This run uses the IHP SG13G2 PDK with a modified .lib file. The gates' delay, capacitance and power values were changed, so the results differ from those of the original IHP SG13G2. The other PDK files (.lef, .gds, wire RC) are unchanged.

[src/rtl/if_fetch_unit_pkg.sv]
// Shared fetch-stage definitions: reset PC, bubble encoding and fetch FSM states.
package if_fetch_unit_pkg;

    localparam logic [31:0] RESET_PC  = 32'h0000_0000;
    localparam logic [31:0] PC_STEP   = 32'd4;
    localparam logic [31:0] NOP_INSTR = 32'h0000_0000;

    typedef enum logic [1:0] {
        S_REQ  = 2'd0,
        S_WAIT = 2'd1,
        S_BUF  = 2'd2
    } fetch_state_t;

endpackage

[src/rtl/if_fetch_unit_pc_register.sv]
// Program counter with priority load over sequential increment; 32-bit wrap on increment.
module if_fetch_unit_pc_register
    import if_fetch_unit_pkg::*;
#(
    parameter logic [31:0] RESET_VALUE = RESET_PC,
    parameter logic [31:0] STEP        = PC_STEP
) (
    input  logic        clk,
    input  logic        rst,
    input  logic        load,
    input  logic        inc,
    input  logic [31:0] load_addr,
    output logic [31:0] pc
);

    always_ff @(posedge clk or posedge rst) begin
        if (rst) begin
            pc <= RESET_VALUE;
        end else if (load) begin
            pc <= load_addr;
        end else if (inc) begin
            pc <= pc + STEP;
        end
    end

endmodule

[src/rtl/if_fetch_unit.sv]
// Instruction fetch: owns the PC, talks to a variable-latency imem, applies redirects and freeze.
module if_fetch_unit
    import if_fetch_unit_pkg::*;
#(
    parameter logic [31:0] RESET_PC_P  = RESET_PC,
    parameter logic [31:0] PC_STEP_P   = PC_STEP,
    parameter logic [31:0] NOP_INSTR_P = NOP_INSTR
) (
    input  logic        clk,
    input  logic        rst,
    input  logic        freeze,
    input  logic        branch_taken,
    input  logic [31:0] branch_addr,
    output logic        imem_rd_req,
    output logic [31:0] imem_addr,
    input  logic [31:0] imem_rdata,
    input  logic        imem_ready,
    output logic [31:0] PC,
    output logic [31:0] Instruction,
    output logic        fetch_valid
);

    fetch_state_t state, next_state;
    logic [31:0]  pc_reg;
    logic [31:0]  buf_word;
    logic         redirect_pend;
    logic [31:0]  redirect_addr;

    logic         pc_load, pc_inc, buf_load, pend_set, pend_clr;
    logic [31:0]  load_addr;
    logic         rd_req_c, valid_c;
    logic [31:0]  instr_c;

    if_fetch_unit_pc_register #(
        .RESET_VALUE (RESET_PC_P),
        .STEP        (PC_STEP_P)
    ) pc_register (
        .clk       (clk),
        .rst       (rst),
        .load      (pc_load),
        .inc       (pc_inc),
        .load_addr (load_addr),
        .pc        (pc_reg)
    );

    always_ff @(posedge clk or posedge rst) begin
        if (rst) begin
            state         <= S_REQ;
            buf_word      <= '0;
            redirect_pend <= 1'b0;
            redirect_addr <= '0;
        end else begin
            state <= next_state;
            if (buf_load) begin
                buf_word <= imem_rdata;
            end
            if (pend_set) begin
                redirect_pend <= 1'b1;
                redirect_addr <= branch_addr;
            end else if (pend_clr) begin
                redirect_pend <= 1'b0;
            end
        end
    end

    // REQ and WAIT share one arm: redirect_pend can only be set while a request is outstanding.
    always_comb begin
        next_state = state;
        pc_load    = 1'b0;
        pc_inc     = 1'b0;
        load_addr  = branch_addr;
        buf_load   = 1'b0;
        pend_set   = 1'b0;
        pend_clr   = 1'b0;
        rd_req_c   = 1'b0;
        valid_c    = 1'b0;
        instr_c    = NOP_INSTR_P;
        case (state)
            S_REQ, S_WAIT: begin
                rd_req_c = 1'b1;
                if (!imem_ready) begin
                    // The transaction cannot be abandoned, so a redirect is parked until it completes.
                    next_state = S_WAIT;
                    pend_set   = branch_taken;
                end else if (branch_taken) begin
                    pc_load    = 1'b1;
                    pend_clr   = 1'b1;
                    next_state = S_REQ;
                end else if (redirect_pend) begin
                    pc_load    = 1'b1;
                    load_addr  = redirect_addr;
                    pend_clr   = 1'b1;
                    next_state = S_REQ;
                end else begin
                    instr_c = imem_rdata;
                    valid_c = 1'b1;
                    if (freeze) begin
                        buf_load   = 1'b1;
                        next_state = S_BUF;
                    end else begin
                        pc_inc     = 1'b1;
                        next_state = S_REQ;
                    end
                end
            end
            S_BUF: begin
                if (branch_taken) begin
                    pc_load    = 1'b1;
                    next_state = S_REQ;
                end else begin
                    instr_c = buf_word;
                    valid_c = 1'b1;
                    if (!freeze) begin
                        pc_inc     = 1'b1;
                        next_state = S_REQ;
                    end
                end
            end
            default: next_state = S_REQ;
        endcase
    end

    // Reset gates the request and the fetched word immediately, independent of the clock.
    assign imem_rd_req = rd_req_c & ~rst;
    assign fetch_valid = valid_c & ~rst;
    assign Instruction = rst ? NOP_INSTR_P : instr_c;
    assign imem_addr   = pc_reg;
    assign PC          = pc_reg + PC_STEP_P;

endmodule

[config.mk]
export PLATFORM = ihp-sg13g2
export DESIGN_NAME = if_fetch_unit
export DESIGN_NICKNAME = d
export VERILOG_FILES = /design/src/rtl/if_fetch_unit_pkg.sv /design/src/rtl/if_fetch_unit_pc_register.sv /design/src/rtl/if_fetch_unit.sv
export SDC_FILE = /design/constraint.sdc
export NUM_CORES = 1
export LEC_CHECK = 0
export BUFFER_PORTS_ARGS = -buffer_cell sg13g2_buf_4
export CAP_MARGIN = 20
export CORE_MARGIN = 20
export CORE_UTILIZATION = 54
export DETAILED_ROUTE_END_ITERATION = 12
export LIB_FILES = /design/modified/sg13g2_stdcell_typ_1p20V_25C.lib
export PLACE_DENSITY = 0.8
export SLEW_MARGIN = 25
export SYNTH_ARGS = -nofsm -noshare
export SYNTH_HDL_FRONTEND = slang
export SYNTH_SLANG_ARGS = --single-unit
[constraint.sdc]
create_clock -name clk -period 2 [get_ports clk]
set_input_delay 0.1 -clock clk [delete_from_list [all_inputs] [get_ports clk]]
set_output_delay 0.1 -clock clk [all_outputs]
set_load 0.02 [all_outputs]
[ihp-sg13g2_excerpts/config.mk]
# From ihp-sg13g2/config.mk (excerpt)
# The design's config.mk overrides what is set with ?=.
export DONT_USE_CELLS += \
sg13g2_lgcp_1 \
sg13g2_sighold \
sg13g2_slgcp_1 \
sg13g2_dfrbp_2
export IO_PLACER_V ?= Metal2
export IO_PLACER_H ?= Metal3
export CORE_MARGIN ?= 17.5
export PLACE_DENSITY ?= 0.65
export MIN_ROUTING_LAYER    ?= Metal2
export MAX_ROUTING_LAYER    ?= Metal5
[ihp-sg13g2_excerpts/tech.lef]
# From ihp-sg13g2/lef/sg13g2_tech.lef (excerpt)
LAYER Metal1
  TYPE ROUTING ;
  DIRECTION HORIZONTAL ;
  PITCH 0.42 ;
  WIDTH 0.16 ;
END Metal1
LAYER Metal2
  TYPE ROUTING ;
  DIRECTION VERTICAL ;
  PITCH 0.48 ;
  WIDTH 0.20 ;
END Metal2
LAYER Metal3
  TYPE ROUTING ;
  DIRECTION HORIZONTAL ;
  PITCH 0.42 ;
  WIDTH 0.20 ;
END Metal3
LAYER Metal4
  TYPE ROUTING ;
  DIRECTION VERTICAL ;
  PITCH 0.48 ;
  WIDTH 0.20 ;
END Metal4
LAYER Metal5
  TYPE ROUTING ;
  DIRECTION HORIZONTAL ;
  PITCH 0.42 ;
  WIDTH 0.20 ;
END Metal5
# From ihp-sg13g2/lef/sg13g2_stdcell.lef (excerpt)
SITE CoreSite
  CLASS CORE ;
  SIZE 0.48 BY 3.78 ;
END CoreSite
[ihp-sg13g2_excerpts/setRC.tcl]
# From ihp-sg13g2/setRC.tcl (excerpt)
# kohm/um and pF/um, for estimates until the routed wires are extracted.
set_layer_rc -layer Metal2 -resistance 2.53519E-03 -capacitance 1.69121E-04
set_layer_rc -layer Metal3 -resistance 1.54329E-03 -capacitance 1.82832E-04
set_layer_rc -layer Metal4 -resistance 6.31424E-04 -capacitance 1.66454E-04
set_layer_rc -layer Metal5 -resistance 6.84051E-04 -capacitance 8.57431E-05
set_wire_rc -signal -resistance 2.07259E-03 -capacitance 1.73072E-04
set_wire_rc -clock -resistance 2.48603E-03 -capacitance 1.44812E-04
[ihp-sg13g2_excerpts/modified/cells.lib]
/* Modified .lib (not the original IHP SG13G2 values) */
/* Excerpt of the modified library that the flow read. Cells: for some kinds of gate, the type with
   the most total area after synthesis (run 1). It also covers part of the worst setup path after
   layout (run 1). Delay tables are given for some arcs of that path, cut to the rows and columns
   near its slews and loads. The other tables are samples, cut to their first index points.
   Everything else is left out. */
/* /design/modified/sg13g2_stdcell_typ_1p20V_25C.lib (modified) */
library (sg13g2_stdcell_typ_1p20V_25C) {
  delay_model : table_lookup;
  capacitive_load_unit (1,pf);
  leakage_power_unit : "1pW";
  time_unit : "1ns";
  voltage_unit : "1V";
  input_threshold_pct_fall : 50;
  input_threshold_pct_rise : 50;
  nom_voltage : 1.2;
  output_threshold_pct_fall : 50;
  output_threshold_pct_rise : 50;
  slew_lower_threshold_pct_fall : 20;
  slew_lower_threshold_pct_rise : 20;
  slew_upper_threshold_pct_fall : 80;
  slew_upper_threshold_pct_rise : 80;
  power_lut_template (POWER_7x7ds1) {
    variable_1 : input_transition_time;
    variable_2 : total_output_net_capacitance;
  }
  lu_table_template (TIMING_DELAY_7x7ds1) {
    variable_1 : input_net_transition;
    variable_2 : total_output_net_capacitance;
  }
  power_lut_template (passive_POWER_7x1ds1) {
    variable_1 : input_transition_time;
  }
  cell (sg13g2_a22oi_1) {
    area : 10.8486;
    cell_leakage_power : 172.193;
    pin (Y) {
      direction : "output";
      function : "!((A1*A2)+(B1*B2))";
      max_capacitance : 0.3;
      timing () {
        related_pin : "A1";
        timing_sense : negative_unate;
        timing_type : combinational;
        cell_rise (TIMING_DELAY_7x7ds1) {
          index_1 ("0.0186, 0.0966, 0.174");
          index_2 ("0.001, 0.0234, 0.039");
          values ( \
            "0.0513715, 0.176272, 0.261954", \
            "0.0779266, 0.207913, 0.293949", \
            "0.093718, 0.23425, 0.321055" \
          );
        }
      }
    }
    pin (A1) {
      direction : "input";
      capacitance : 0.00276221;
    }
    pin (A2) {
      direction : "input";
      capacitance : 0.00275516;
    }
    pin (B1) {
      direction : "input";
      capacitance : 0.0027037;
    }
    pin (B2) {
      direction : "input";
      capacitance : 0.0026837;
    }
  }
  cell (sg13g2_and2_1) {
    area : 9.072;
    pin (X) {
      direction : "output";
      function : "(A*B)";
      max_capacitance : 0.3;
      timing () {
        related_pin : "A";
        timing_sense : positive_unate;
        timing_type : combinational;
        cell_rise (TIMING_DELAY_7x7ds1) {
          index_1 ("0.0966, 0.174");
          index_2 ("0.001, 0.0234, 0.039");
          values ( \
            "0.0561377, 0.0958996, 0.120767", \
            "0.0681783, 0.108411, 0.133407" \
          );
        }
      }
    }
    pin (A) {
      direction : "input";
      capacitance : 0.00292394;
    }
    pin (B) {
      direction : "input";
      capacitance : 0.00291654;
    }
  }
  cell (sg13g2_and4_1) {
    area : 14.5152;
    cell_leakage_power : 203.558;
    pin (X) {
      direction : "output";
      function : "(A*B*C*D)";
      max_capacitance : 0.3;
    }
    pin (A) {
      direction : "input";
      capacitance : 0.00272524;
    }
    pin (B) {
      direction : "input";
      capacitance : 0.00287016;
    }
    pin (C) {
      direction : "input";
      capacitance : 0.00286487;
    }
    pin (D) {
      direction : "input";
      capacitance : 0.00287402;
    }
  }
  cell (sg13g2_buf_1) {
    area : 7.2576;
    pin (X) {
      direction : "output";
      function : "A";
      max_capacitance : 0.3;
      timing () {
        related_pin : "A";
        timing_sense : positive_unate;
        timing_type : combinational;
        cell_rise (TIMING_DELAY_7x7ds1) {
          index_1 ("0.0966, 0.174");
          index_2 ("0.0234, 0.039");
          values ( \
            "0.108936, 0.140799", \
            "0.124669, 0.15647" \
          );
        }
      }
    }
    pin (A) {
      direction : "input";
      capacitance : 0.00208232;
    }
  }
  cell (sg13g2_buf_8) {
    area : 23.5872;
    cell_leakage_power : 1108.3;
    pin (X) {
      direction : "output";
      function : "A";
      max_capacitance : 2.4;
    }
    pin (A) {
      direction : "input";
      capacitance : 0.00788052;
    }
  }
  cell (sg13g2_dfrbpq_1) {
    area : 48.9888;
    cell_leakage_power : 832.141;
    pin (Q) {
      direction : "output";
      function : "IQ";
      max_capacitance : 0.3;
      timing () {
        related_pin : "CLK";
        timing_sense : non_unate;
        timing_type : rising_edge;
        cell_rise (TIMING_DELAY_7x7ds1) {
          index_1 ("0.0186, 0.0966");
          index_2 ("0.039, 0.0648");
          values ( \
            "0.235736, 0.2997", \
            "0.269789, 0.333435" \
          );
        }
      }
    }
    pin (CLK) {
      direction : "input";
      capacitance : 0.00301895;
      internal_power () {
        rise_power (passive_POWER_7x1ds1) {
          index_1 ("0.0186, 0.0966, 0.174");
          values ( \
            "0.00950025, 0.00916803, 0.00919073" \
          );
        }
      }
    }
    pin (D) {
      direction : "input";
      capacitance : 0.00154739;
    }
    pin (RESET_B) {
      direction : "input";
      capacitance : 0.00554446;
    }
    ff (IQ,IQN) {
      clear : "RESET_B'";
      clocked_on : "CLK";
      next_state : "D";
    }
  }
  cell (sg13g2_inv_1) {
    area : 5.4432;
    cell_leakage_power : 84.4243;
    pin (Y) {
      direction : "output";
      function : "!(A)";
      max_capacitance : 0.3;
      timing () {
        related_pin : "A";
        timing_sense : negative_unate;
        timing_type : combinational;
        cell_rise (TIMING_DELAY_7x7ds1) {
          index_1 ("0.0186, 0.0966, 0.174");
          index_2 ("0.001, 0.0234, 0.039");
          values ( \
            "0.0150122, 0.0619747, 0.09354", \
            "0.0290784, 0.0929867, 0.12581", \
            "0.0361053, 0.117552, 0.154203" \
          );
        }
      }
    }
    pin (A) {
      direction : "input";
      capacitance : 0.00358431;
    }
  }
  cell (sg13g2_mux2_1) {
    area : 18.144;
    cell_leakage_power : 278.363;
    pin (X) {
      direction : "output";
      function : "(!S*A0)+(S*A1)";
      max_capacitance : 0.3;
      timing () {
        related_pin : "A0";
        timing_sense : positive_unate;
        timing_type : combinational;
        cell_rise (TIMING_DELAY_7x7ds1) {
          index_1 ("0.0186, 0.0966, 0.174");
          index_2 ("0.001, 0.0234");
          values ( \
            "0.0489904, 0.092782", \
            "0.0710123, 0.11501", \
            "0.0859981, 0.13055" \
          );
        }
      }
      internal_power () {
        related_pin : "S";
        rise_power (POWER_7x7ds1) {
          index_1 ("0.0186, 0.0966, 0.174");
          index_2 ("0.001, 0.0234");
          values ( \
            "0.0143413, 0.0149426", \
            "0.014197, 0.0147678", \
            "0.0141477, 0.0146067" \
          );
        }
      }
    }
    pin (A0) {
      direction : "input";
      capacitance : 0.00255811;
    }
    pin (A1) {
      direction : "input";
      capacitance : 0.00265384;
    }
    pin (S) {
      direction : "input";
      capacitance : 0.00464629;
    }
  }
  cell (sg13g2_nand2_1) {
    area : 7.2576;
    cell_leakage_power : 137.305;
    pin (Y) {
      direction : "output";
      function : "!(A*B)";
      max_capacitance : 0.3;
      timing () {
        related_pin : "B";
        timing_sense : negative_unate;
        timing_type : combinational;
        cell_fall (TIMING_DELAY_7x7ds1) {
          index_1 ("0.0186, 0.0966");
          index_2 ("0.001, 0.0234");
          values ( \
            "0.0231402, 0.0845955", \
            "0.0393983, 0.10894" \
          );
        }
      }
    }
    pin (A) {
      direction : "input";
      capacitance : 0.00256848;
    }
    pin (B) {
      direction : "input";
      capacitance : 0.00265053;
    }
  }
  cell (sg13g2_nor2_1) {
    area : 7.2576;
    cell_leakage_power : 126.873;
    pin (Y) {
      direction : "output";
      function : "!(A+B)";
      max_capacitance : 0.3;
    }
    pin (A) {
      direction : "input";
      capacitance : 0.00331434;
    }
    pin (B) {
      direction : "input";
      capacitance : 0.00318178;
    }
  }
  cell (sg13g2_nor3_2) {
    area : 16.3296;
    pin (Y) {
      direction : "output";
      function : "!(A+B+C)";
      max_capacitance : 0.6;
      timing () {
        related_pin : "A";
        timing_sense : negative_unate;
        timing_type : combinational;
        cell_rise (TIMING_DELAY_7x7ds1) {
          index_1 ("0.0966, 0.174, 0.3294");
          index_2 ("0.001, 0.0468");
          values ( \
            "0.0559853, 0.178104", \
            "0.0647672, 0.190929", \
            "0.0758345, 0.214054" \
          );
        }
      }
    }
    pin (A) {
      direction : "input";
      capacitance : 0.00627806;
    }
    pin (B) {
      direction : "input";
      capacitance : 0.00626946;
    }
    pin (C) {
      direction : "input";
      capacitance : 0.00607332;
    }
  }
  cell (sg13g2_o21ai_1) {
    area : 9.072;
    cell_leakage_power : 165.898;
    pin (Y) {
      direction : "output";
      function : "!((A1+A2)*B1)";
      max_capacitance : 0.3;
      timing () {
        related_pin : "A1";
        timing_sense : negative_unate;
        timing_type : combinational;
        cell_rise (TIMING_DELAY_7x7ds1) {
          index_1 ("0.0186, 0.0966, 0.174");
          index_2 ("0.001, 0.0234");
          values ( \
            "0.0441154, 0.147594", \
            "0.0629299, 0.168981", \
            "0.0751634, 0.187285" \
          );
        }
      }
    }
    pin (A1) {
      direction : "input";
      capacitance : 0.00273096;
    }
    pin (A2) {
      direction : "input";
      capacitance : 0.00270589;
    }
    pin (B1) {
      direction : "input";
      capacitance : 0.0025998;
    }
  }
  cell (sg13g2_or2_1) {
    area : 9.072;
    cell_leakage_power : 87.3202;
    pin (X) {
      direction : "output";
      function : "(A+B)";
      max_capacitance : 0.3;
      timing () {
        related_pin : "A";
        timing_sense : positive_unate;
        timing_type : combinational;
        cell_rise (TIMING_DELAY_7x7ds1) {
          index_1 ("0.0186, 0.0966, 0.174");
          index_2 ("0.001, 0.0234");
          values ( \
            "0.0360747, 0.0782982", \
            "0.0598595, 0.102418", \
            "0.0751981, 0.118313" \
          );
        }
      }
    }
    pin (A) {
      direction : "input";
      capacitance : 0.00199969;
    }
    pin (B) {
      direction : "input";
      capacitance : 0.00186067;
    }
  }
  cell (sg13g2_xnor2_1) {
    area : 14.5152;
    cell_leakage_power : 319.418;
    pin (Y) {
      direction : "output";
      function : "!(A^B)";
      max_capacitance : 0.3;
      timing () {
        related_pin : "B";
        timing_sense : non_unate;
        timing_type : combinational;
        cell_rise (TIMING_DELAY_7x7ds1) {
          index_1 ("0.0186, 0.0966");
          index_2 ("0.001, 0.0234");
          values ( \
            "0.0263984, 0.100918", \
            "0.0422459, 0.121085" \
          );
        }
      }
      internal_power () {
        related_pin : "B";
        rise_power (POWER_7x7ds1) {
          index_1 ("0.0186, 0.0966, 0.174");
          index_2 ("0.001, 0.0234");
          values ( \
            "0.00875013, 0.00871376", \
            "0.00837922, 0.00855263", \
            "0.00838536, 0.00856797" \
          );
        }
      }
    }
    pin (A) {
      direction : "input";
      capacitance : 0.0069148;
    }
    pin (B) {
      direction : "input";
      capacitance : 0.00625862;
    }
  }
}
(results with the modified .lib)
== The excerpt's cells in the synthesized netlist (run 1) ==
Instances and area
  dfrbpq_1: number 99, area 4849.9 µm²
  mux2_1: number 98, area 1778.1 µm²
  xnor2_1: number 32, area 464.5 µm²
  nor2_1: number 59, area 428.2 µm²
  a22oi_1: number 33, area 358.0 µm²
  buf_8: number 12, area 283.0 µm²
  nand2_1: number 39, area 283.0 µm²
  o21ai_1: number 28, area 254.0 µm²
  buf_1: number 30, area 217.7 µm²
  and4_1: number 6, area 87.1 µm²
  nor3_2: number 4, area 65.3 µm²
  and2_1: number 6, area 54.4 µm²
  inv_1: number 9, area 49.0 µm²
  or2_1: number 3, area 27.2 µm²
  types not in the excerpt (13): number 90, area 985.2 µm²
  total: number 548, area 10184.8 µm²

== Slew, load and delay along the final worst setup path (run 1) ==
Extracted parasitics: loads include the wires, and delays are computed at the effective capacitance, not at the whole load.
Launch
  kind: reg2out
  clock arrival at the launching flip-flop: 0.2267 ns
Arcs
  dfrbpq_1: arc CLK->Q, edges rise->rise, wire delay to the input 0.0000 ns, input slew 0.0267 ns, fanout 8, output load 0.0395 pF, arc delay 0.2404 ns
  and4_1: arc A->X, edges rise->rise, wire delay to the input 0.0005 ns, input slew 0.1471 ns, fanout 6, output load 0.0256 pF, arc delay 0.1426 ns
  nand4_1: arc D->Y, edges rise->fall, wire delay to the input 0.0003 ns, input slew 0.0700 ns, fanout 6, output load 0.0388 pF, arc delay 0.2643 ns
  nor3_2: arc A->Y, edges fall->rise, wire delay to the input 0.0009 ns, input slew 0.2922 ns, fanout 7, output load 0.0317 pF, arc delay 0.1636 ns
  buf_1: arc A->X, edges rise->rise, wire delay to the input 0.0005 ns, input slew 0.1422 ns, fanout 8, output load 0.0376 pF, arc delay 0.1467 ns
  and2_1: arc A->X, edges rise->rise, wire delay to the input 0.0008 ns, input slew 0.1160 ns, fanout 4, output load 0.0175 pF, arc delay 0.0885 ns
  nand2_1: arc B->Y, edges rise->fall, wire delay to the input 0.0001 ns, input slew 0.0470 ns, fanout 1, output load 0.0074 pF, arc delay 0.0475 ns
  xnor2_1: arc B->Y, edges fall->rise, wire delay to the input 0.0001 ns, input slew 0.0367 ns, fanout 1, output load 0.0049 pF, arc delay 0.0432 ns
  buf_4: arc A->X, edges rise->rise, wire delay to the input 0.0000 ns, input slew 0.0430 ns, fanout 1, output load 0.0267 pF, arc delay 0.0764 ns
End of the path
  arrival time: 1.4437 ns
  required time: 1.9000 ns
  setup slack: 0.4563 ns

(results with the modified .lib)
==> results of run 1 <==
[how the worst min path moves through the flow]
| stage | start | to | slack (ns) | cells after the start |
|---|---|---|---|---|
| floorplan | imem_ready | state[0]$_DFFE_PP0P_ | 0.14 | 1 |
| global placement | imem_ready | state[0]$_DFFE_PP0P_ | 0.20 | 2 |
| detailed placement | imem_ready | state[0]$_DFFE_PP0P_ | 0.20 | 2 |
| CTS | branch_addr[5] | redirect_addr[5]$_DFFE_PP0P_ | 0.00002 | 2 |
| global route | branch_addr[14] | redirect_addr[14]$_DFFE_PP0P_ | 0.001 | 2 |
| finish | branch_addr[2] | redirect_addr[2]$_DFFE_PP0P_ | 0.01 | 2 |
[through the flow]
| step | instance area (sq um) | power [uW] | util (%) | hold slack, ns | setup slack (ns) |
|---|---|---|---|---|---|
| floorplan | 10200 | 3740 | - | 0.141 | 0.166 |
| global placement | 12400 | 4210 | 68.3 | 0.200 | 0.752 |
| detailed placement | 12400 | 4250 | 68.3 | 0.202 | 0.692 |
| CTS | 13400 | 5760 | 73.9 | 0.0000178 | 0.425 |
| global route | 13800 | 6000 | 76.3 | 0.00120 | 0.305 |
| finish | 13800 | 5780 | 76.3 | 0.0121 | 0.456 |
[critical path: stages, from the launching register on]
cell and delay, ns:
dfrbpq_1 0.24, and4_1 0.14, nand4_1 0.26, nor3_2 0.16
buf_1 0.15, and2_1 0.09, nand2_1 0.05, xnor2_1 0.04
buf_4 0.08
[cell type report]
cell class / count / share of cell area [%]
clock buffers: 30 / 4.20
inverters: 9 / 0.355
multi-input cells: 384 / 33.6
flip-flops and latches: 99 / 35.1
repair buffers: 276 / 26.7
[report_power, final]
group	switching, uW	total [uW]	internal [uW]
clock	514	1460	949
sequential	220	2940	2720
combinational	521	1370	850
total	1260	5780	4520
[synth_stat cells, drive strengths merged]
master	count	area share (%)
nand2	40	2.9
nand4	11	1.2
nor2b	4	0.36
buf	56	6.4
mux2	98	17
and4	6	0.86
or2	3	0.27
and2	6	0.53
nand3	13	1.2
nor3	14	1.5
o21ai	28	2.5
nor4	1	0.21
a22oi	33	3.5
xor2	17	2.4
nor2	59	4.2
a21o	1	0.12
nand2b	7	0.62
inv	9	0.48
a221oi	3	0.43
a21oi	8	0.71
xnor2	32	4.6
dfrbpq	99	48
[cells by family after synthesis]
family / synth area share [%]
and+or+nand+nor: 13.8
AOI/OAI and AO/OA: 7.27
muxes: 17.5
xor gates and xnor gates: 6.98
buffers and inverters: 6.86
DFF: 47.6
[per-layer routing]
layer | up-vias | part of all wire [%] | GRT usage [%]
Metal1 | 2466 | - | -
Metal3 | 135 | 44 | 14.8
Metal5 | - | 0.0044 | 0
Metal2 | 2245 | 53 | 24.4
Metal4 | 2 | 3.7 | 0.131
==> flow_summary_export.csv, run 1 <==
group,metric,value,unit
routing,routed_via_density,6.08,
worst_setup_path,start_kind,"flop",
cts,cts_repair_resize_count,0,
final_layout,drive_gt1_share,25.4,%
die,die_x,177,microns
routing,wl_per_cell,28.4,microns
worst_setup_path,critPathMaxFanout,8,
cts,htreeDepth,4,
routing,drtAntennaViolNets,0,
placement,gp_congestion,0.574,
die,tap_cells,0,
routing,drc_errors,0,
outcome,violations,"fanout limit",
cts,cts_hold_buf,26,
worst_setup_path,cp.arrival,1.44,ns
routing,dr_total_vias,4848,
placement,dp_hpwl,17200,microns
final_layout,nets,856,
sta,hold_viol,0,
grt,grt_pass1_vias,5097,
cts,path_clk_slew,0.03,ns
sta,final.setup_skew,0.00383,ns
sta,slew_viol_final,0,
logic_synthesis,postSynthAreaPerCell,18.6,sq um
final_layout,synthToLayoutAreaGrowth,35.6,%
sta,max_freq,0.648,GHz
job,cap_violations,0,
logic_synthesis,syn_area,10200,sq um
die,die-area,31400,sq um
routing,metal2_length,11900,microns
die,start_util,56.3,%
sta,setup_viol,0,
cts,clock-root-buffer,"buf_4",
pwr,max-vdd-ir-drop,9.05,mV
worst_setup_path,startpoint,"pc_register.pc[2]$_DFFE_PP0P_",
final_layout,multi_input_area,4640,sq um
cts,cts_buffers,17,
die,die_h,177,microns
worst_setup_path,reg2reg_depth,7,
routing,wl,22600,microns
sta,period_share,77.2,%
final_layout,finalNonFillerCells,798,
pwr,p_per_area,418,nW/um^2
final_layout,most-common-layout-cells,"buf_4 (180), dfrbpq_1 (99), mux2_1 (98), nor2_1 (59), buf_1 (56)",
pwr,p_leak,0.647,uW
placement,port_buffers,166,
logic_synthesis,synth_warnings,1,
worst_setup_path,crit_end,"PC[30]",
worst_setup_path,worstSetupPathType,"reg -> out",
worst_setup_path,r2r_setup_slack,0.71,ns
grt,antenna_found_initial,0,
cts,post-cts-setup-buffers,0,
logic_synthesis,synth_fp_nets,617,
logic_synthesis,ys_seq_area_share,47.6,%
cts,clkSinkCount,99,
placement,dp_cells,715,
cts,clock_latency,0.23,ns
sta,drv_fanout,1,
die,ios,167,
cts,cts_tree,"built",
final_layout,antenna_cells,0,
worst_setup_path,crit_required,1.90,ns
logic_synthesis,netlist_instances,548,
worst_setup_path,r2r-end,"pc_register.pc[29]$_DFFE_PP0P_",
worst_setup_path,end_kind,"output pin",
cts,cts_max_path_buffers,2,
die,coreArea,18100,sq um
die,rows,35,
outcome,status,"complete, but fails checks",
logic_synthesis,synth_cell_types,27,
routing,wl_metal3,9910,microns
routing,routed-wl-metal4,835,microns
sta,grt_setup_unrepaired,"no",
hold_path,hold_class,"in -> reg",
final_layout,regArea,4850,sq um
grt,grt_use_total,9.54,%
grt,grt_start_max_net_pins,17,
grt,grt_remaining_overflow,0,
sta,finalSetupTns,0,ns
final_layout,fill_cells,702,
worst_setup_path,timing.rr.start,"pc_register.pc[2]$_DFFE_PP0P_",
sta,tightest_slew,0.393,ns
sta,final_period_minus_worst_setup_slack,1.54,ns
logic_synthesis,synth_seq_cells,99,
routing,drtIter0Drc,269,
final_layout,layout_commonest_cell,"buf_4",
routing,dr.pass1.iters,5,
grt,grt_pass1_wl,34400,microns
sta,slew_headroom,84.3,%
No activity file was read; power rests on OpenSTA's default activity.
==> inputs of run 2 (changes only) <==
--- a/config.mk
+++ b/config.mk
@@ -5,10 +5,11 @@
 export SDC_FILE = /design/constraint.sdc
 export NUM_CORES = 1
 export LEC_CHECK = 0
+export ABC_AREA = 1
 export BUFFER_PORTS_ARGS = -buffer_cell sg13g2_buf_4
 export CAP_MARGIN = 20
 export CORE_MARGIN = 20
-export CORE_UTILIZATION = 54
+export CORE_UTILIZATION = 53
 export DETAILED_ROUTE_END_ITERATION = 12
 export LIB_FILES = /design/modified/sg13g2_stdcell_typ_1p20V_25C.lib
 export PLACE_DENSITY = 0.8
==> constraint.sdc (replaced) <==
create_clock -name clk -period 1.6 [get_ports clk]
set_input_delay 0.08 -clock clk [delete_from_list [all_inputs] [get_ports clk]]
set_output_delay 0.08 -clock clk [all_outputs]
set_load 0.02 [all_outputs]
(results with the modified .lib)
==> run 2 against run 1 <==
Net effect: the flow still finishes with violations (fanout limit); register-to-register slack worse by 0.36 ns; clock power is 25% higher; first-iteration DRC count is 23% higher; global-route usage is 0.88 points higher; synthesized area is 5.4% lower; power is 35% higher; sequential power is 28% higher; utilization is 4.7 points higher; synthesized cell count is 16% higher; largest cell class unchanged; highest routed layer is now Metal4.
==> flow_summary_export.csv, run 2 <==
group,metric,value,unit
sta,final.setup_skew,0.00538,ns
logic_synthesis,synth_seq_cells,99,
logic_synthesis,synth_cell_types,26,
final_layout,antenna_cells,0,
logic_synthesis,ys_top_cells_by_count,"dfrbpq_1 (99), o21ai_1 (86), inv_1 (80), nand2_1 (77), nor2_1 (70)",
pwr,p_per_area,560,nW/um^2
sta,hold_viol,0,
placement,dp_hpwl,18300,microns
grt,grt_use_total,10.4,%
logic_synthesis,synth_warnings,1,
die,start_util,55.8,%
logic_synthesis,synth_fp_nets,702,
worst_setup_path,critPathMaxFanout,5,
final_layout,fill_cells,628,
sta,slew_headroom,91.1,%
routing,dr.max_layer_used,"Metal4",
sta,whs,0.167,ns
die,die_h,175,microns
routing,drtIter0Drc,332,
cts,cts_max_path_buffers,2,
logic_synthesis,syn_area,9640,sq um
hold_path,hold_class,"in -> async",
cts,cts_tree,"built",
cts,clock_latency,0.23,ns
routing,drtAntennaViolNets,0,
logic_synthesis,synth_top_area_share,50.3,%
final_layout,finalNonFillerCells,931,
final_layout,regArea,4850,sq um
logic_synthesis,synthTopCellsByArea,"dfrbpq_1 (50%), o21ai_1 (8.1%), mux2_1 (6.6%)",
routing,drc_errors,0,
routing,wl,23900,microns
final_layout,most-common-layout-cells,"buf_4 (182), dfrbpq_1 (99), o21ai_1 (86), inv_1 (79), nand2_1 (77)",
worst_setup_path,cp.arrival,1.39,ns
cts,htreeDepth,4,
grt,grt_remaining_overflow,0,
logic_synthesis,ys_seq_area_share,50.3,%
logic_synthesis,yosysMostFrequentCell,"dfrbpq_1",
worst_setup_path,start_kind,"flop",
placement,place_area,12200,sq um
placement,dp_cells,824,
worst_setup_path,crit_required,1.52,ns
grt,grt_pass1_vias,5564,
sta,slew_viol_final,0,
worst_setup_path,end_kind,"output pin",
job,cap_violations,0,
sta,period_share,92.1,%
final_layout,drive_gt1_share,22.7,%
die,tap_cells,0,
routing,routed-wl-metal4,667,microns
placement,port_buffers,166,
sta,max_freq,0.679,GHz
sta,grt_setup_unrepaired,"no",
worst_setup_path,worstSetupPathType,"reg -> out",
grt,grt_pass1_wl,36900,microns
logic_synthesis,netlist_instances,633,
cts,clock-root-buffer,"buf_4",
pwr,max-vdd-ir-drop,8.27,mV
die,die-area,30600,sq um
sta,final_period_minus_worst_setup_slack,1.47,ns
die,rows,34,
final_layout,stdcell_area,14000,sq um
sta,setup_viol,0,
sta,finalSetupTns,0,ns
die,ios,167,
final_layout,multi_input_area,4040,sq um
routing,dr_total_vias,5446,
die,die_x,175,microns
logic_synthesis,synthFlopType,"dfrbpq_1",
placement,gp_congestion,0.582,
routing,dr.pass1.iters,4,
outcome,status,"complete, but fails checks",
cts,cts_buffers,17,
routing,wl_metal3,11200,microns
logic_synthesis,postSynthAreaPerCell,15.2,sq um
grt,grt_start_max_net_pins,17,
cts,path_clk_slew,0.02,ns
grt,antenna_found_initial,0,
die,coreArea,17300,sq um
pwr,fin_total_pwr,7830,uW
outcome,violations,"fanout limit",
cts,clkSinkCount,99,
sta,drv_fanout,1,
routing,metal2_length,12000,microns
routing,wl_per_cell,25.6,microns
pwr,p_leak,0.553,uW
logic_synthesis,yosysTopAreaCell,"dfrbpq_1",
routing,routed_via_density,5.85,
final_layout,layout_commonest_cell,"buf_4",
final_layout,nets,989,
final_layout,synthToLayoutAreaGrowth,45.1,%
sta,tightest_slew,0.223,ns
## run 2: cell count changes after synthesis, moves of 12 or more
cell	delta
mux2_1	-63
xnor2_1	-16
o21ai_1	+58
inv_1	+71
a21oi_1	+31
xor2_1	-16
nand2_1	+38
buf_8	-12
## run 2: through the flow
step	worst slack (ns)	util, %
final	0.126	81.0
after global routing	0.00647	81.0
after CTS	0.0375	80.5
after detailed placement	0.246	70.8
after global placement	0.319	70.8
after floorplan	0.395	-
## run 2: layout make-up
cell class	instances	area share, %
Sequential cell	99	34.7
Timing Repair Buffer	309	29.1
Multi-Input combinational cell	412	28.9
Clock buffer	30	4.15
Inverter	81	3.18
## run 2: final timing paths
kind	slack, ns	start	to	cells past startpoint
setup / recovery	0.13	pc_register.pc[2]$_DFFE_PP0P_	PC[30]	14
hold / removal	0.17	rst	buf_word[15]$_DFFE_PP0P_	3
setup reg to reg	0.35	pc_register.pc[2]$_DFFE_PP0P_	pc_register.pc[26]$_DFFE_PP0P_	15
hold reg to reg	0.23	redirect_addr[26]$_DFFE_PP0P_	redirect_addr[26]$_DFFE_PP0P_	2
max in group asynchronous	1.03	rst	redirect_addr[17]$_DFFE_PP0P_	5
min in group clk	0.22	imem_ready	state[0]$_DFFE_PP0P_	3
## run 2: kinds of logic (layout without fill, tap and decap cells)
| group | count (synthesis) | count (layout) | share of synthesized area [%] |
|---|---|---|---|
| flip-flops | 99 | 99 | 50.3 |
| buffers and inverters | 122 | 420 | 7.78 |
| AND/OR/NAND/NOR | 188 | 188 | 15.6 |
| AO/OA/AOI/OAI | 172 | 172 | 17.2 |
| XOR/XNOR | 17 | 17 | 2.56 |
| multiplexers | 35 | 35 | 6.59 |
## run 2: timing repair
| action | CTS | global route |
|---|---|---|
| hold buffers | 67 | 0 |
| hold endpoints to repair | 68 | 0 |
| endpoints found under the setup margin | 1 | 5 |
| setup buffers | 1 | 9 |
| pin swaps | 1 | 3 |
| gates resized for setup | 0 | 0 |
| gates cloned | 0 | 0 |
## run 2: per-layer routing
| layer | global-route usage [%] | vias to the layer above |
|---|---|---|
| Metal1 | - | 2773 |
| Metal4 | 0 | 0 |
| Metal2 | 25.8 | 2537 |
| Metal3 | 16.9 | 136 |
| Metal5 | 0 | - |
## run 2: critical path, cell delays in order (launching register included)
cell and delay, ns:
dfrbpq_1 0.20, nand2_2 0.07, nor3_2 0.10, nand4_1 0.09, buf_4 0.07, nor3_2 0.07
buf_2 0.07, nand4_1 0.11, nor3_2 0.09, nand3_1 0.07, buf_4 0.07, nor2_2 0.03
nor2_1 0.03, nor2_1 0.04, buf_4 0.07
## run 2: where the power goes
part           switching (uW)  internal (uW)
Sequential                263           3490
Combinational            1050           1190
Clock                     643           1190
Total                    1960           5870
==> inputs of run 3 (changes only) <==
==> constraint.sdc (replaced) <==
create_clock -name clk -period 1.65 [get_ports clk]
set_input_delay 0.0825 -clock clk [delete_from_list [all_inputs] [get_ports clk]]
set_output_delay 0.0825 -clock clk [all_outputs]
set_load 0.02 [all_outputs]
(results with the modified .lib)
==> run 3 against run 2 <==
Net effect: the flow still finishes with violations (fanout limit); first-iteration DRC count fell by 5.7%; sequential share of layout area grew 0.16 points; largest cell class unchanged; utilization shrank 0.38 points; critical endpoint unchanged; highest routed layer is now Metal5.
==> flow_summary_export.csv, run 3 (synthesis gave the netlist of run 2 again) <==
group,metric,value,unit
hold_path,holdPathStages,3,
pwr,p_leak,0.555,uW
cts,clock_latency,0.23,ns
routing,routed_via_density,5.93,
pwr,comb_power_share,28.7,%
final_layout,drive_gt1_share,22.8,%
sta,whs,0.0461,ns
die,die-area,30600,sq um
pwr,switching_share,25.0,%
pwr,intPower,5690,uW
grt,grt_use_total,10.8,%
cts,cts_tree,"built",
worst_setup_path,reg2reg_depth,12,
worst_setup_path,critPathMaxFanout,6,
final_layout,nets,982,
sta,hold_viol,0,
worst_setup_path,crit_required,1.57,ns
placement,dp_hpwl,18200,microns
outcome,status,"complete, but fails checks",
cts,htreeDepth,4,
die,coreArea,17300,sq um
sta,period_share,90.7,%
worst_setup_path,r2r_setup_slack,0.35,ns
grt,grt_pass1_wl,37900,microns
worst_setup_path,r2r-end,"pc_register.pc[26]$_DFFE_PP0P_",
routing,wl,24600,microns
routing,wl_per_cell,26.6,microns
cts,cts_repair_resize_count,0,
worst_setup_path,end_kind,"output pin",
sta,slew_headroom,91.3,%
placement,port_buffers,166,
die,die_h,175,microns
pwr,p_clk_share,23.3,%
cts,clock-root-buffer,"buf_4",
final_layout,synthToLayoutAreaGrowth,44.5,%
routing,drtAntennaViolNets,0,
worst_setup_path,cp.arrival,1.41,ns
pwr,p_per_area,545,nW/um^2
worst_setup_path,worstSetupPathType,"reg -> out",
hold_path,hp-start,"branch_taken",
final_layout,most-common-layout-cells,"buf_4 (181), dfrbpq_1 (99), o21ai_1 (86), inv_1 (79), nand2_1 (77)",
grt,grt_pass1_vias,5604,
worst_setup_path,timing.rr.start,"pc_register.pc[3]$_DFFE_PP0P_",
die,start_util,55.8,%
hold_path,whs_endpoint,"redirect_pend$_DFFE_PP0P_",
grt,grtUsagemetal4,0.338,%
job,cap_violations,0,
grt,grt.busiest_layer,"Metal2",
grt,grtUsagemetal2,26.7,%
routing,dr_total_vias,5481,
die,rows,34,
hold_path,hold_class,"in -> reg",
sta,drv_fanout,1,
die,tap_cells,0,
pwr,p_seq_share,48.0,%
cts,cts_max_path_buffers,2,
die,die_x,175,microns
cts,cts_buffers,17,
sta,slew_viol_final,0,
grt,grt_start_max_net_pins,17,
outcome,violations,"fanout limit",
routing,drc_errors,0,
sta,setup_viol,0,
cts,clkSinkCount,99,
sta,tightest_slew,0.217,ns
sta,final.setup_skew,0.00390,ns
grt,use_metal3,17.2,%
sta,max_freq,0.668,GHz
routing,dr.pass1.iters,5,
routing,drtIter0Drc,313,
grt,antenna_found_initial,0,
final_layout,final_core_util,80.6,%
worst_setup_path,start_kind,"flop",
placement,gp_congestion,0.581,
sta,final_period_minus_worst_setup_slack,1.50,ns
die,ios,167,
grt,grt_remaining_overflow,0,
pwr,fin_total_pwr,7580,uW
placement,place_area,12200,sq um
cts,path_clk_slew,0.03,ns
pwr,p_sw,1900,uW
pwr,max-vdd-ir-drop,7.68,mV
final_layout,layout_commonest_cell,"buf_4",
final_layout,stdcell_area,13900,sq um
final_layout,antenna_cells,0,
run 3: changes by cell type in the layout (fill, tap and decap cells not counted), sizes merged:
| cell | delta |
|---|---|
| buf | -6 |
| dlygate4sd3 | -1 |
run 3: how the worst max path moves through the flow:
stage                                endpoint                     startpoint  depth (start not counted)
6_report                               PC[30]  pc_register.pc[3]$_DFFE_PP0P_                         12
5_1_grt                                PC[29]  pc_register.pc[3]$_DFFE_PP0P_                         12
4_1_cts                                PC[30]  pc_register.pc[2]$_DFFE_PP0P_                         11
3_5_place_dp   pc_register.pc[26]$_DFFE_PP0P_  pc_register.pc[3]$_DFFE_PP0P_                         11
3_3_place_gp   pc_register.pc[27]$_DFFE_PP0P_  pc_register.pc[2]$_DFFE_PP0P_                         10
2_1_floorplan  pc_register.pc[27]$_DFFE_PP0P_  pc_register.pc[3]$_DFFE_PP0P_                         11
run 3: cell type report:
type	instances	area, sq um
clock buffers	30	581
fillers	668	3350
inverters	81	445
multi-input cells	412	4040
flip-flops and latches	99	4850
repair buffers	302	4010
run 3: per-layer routing:
metal	wire, microns	up-vias	part of all wire, %
Metal2	12200	2537	50
Metal5	61	-	0.25
Metal4	1050	8	4.3
Metal3	11300	171	46
Metal1	-	2765	-
run 3: through the flow:
stage	cells	setup TNS [ns]	setup slack, ns
after floorplan	633	0	0.445
after global placement	822	0	0.375
after detailed placement	822	0	0.280
after CTS	918	0	0.0261
after global routing	924	-0.00818	-0.00818
final	924	0	0.153
run 3: what timing repair did:
| action | 4_1_cts | 5_1_grt |
|---|---|---|
| endpoints found under the hold margin | 67 | 0 |
| setup endpoints to repair | 0 | 5 |
| hold buffers | 66 | 0 |
| setup buffers | 0 | 6 |
run 3: power groups by stage:
stage	Sequential (uW)	Clock (uW)	Combinational, uW
3_5_place_dp	3650	0	2050
5_1_grt	3690	1880	2330
2_1_floorplan	3710	0	964
4_1_cts	3640	1800	2170
3_3_place_gp	3640	0	2000
6_report	3640	1770	2170
run 3: critical path, cell delays in order (launching register included):
cell      delay [ns]
dfrbpq_1        0.20
nand2_2         0.07
nor3_2          0.10
nand4_1         0.12
nor3_2          0.12
nand4_1         0.09
buf_4           0.07
nor3_2          0.08
nand3_1         0.16
nor2_2          0.04
nor2_1          0.03
nor2_1          0.04
buf_4           0.07
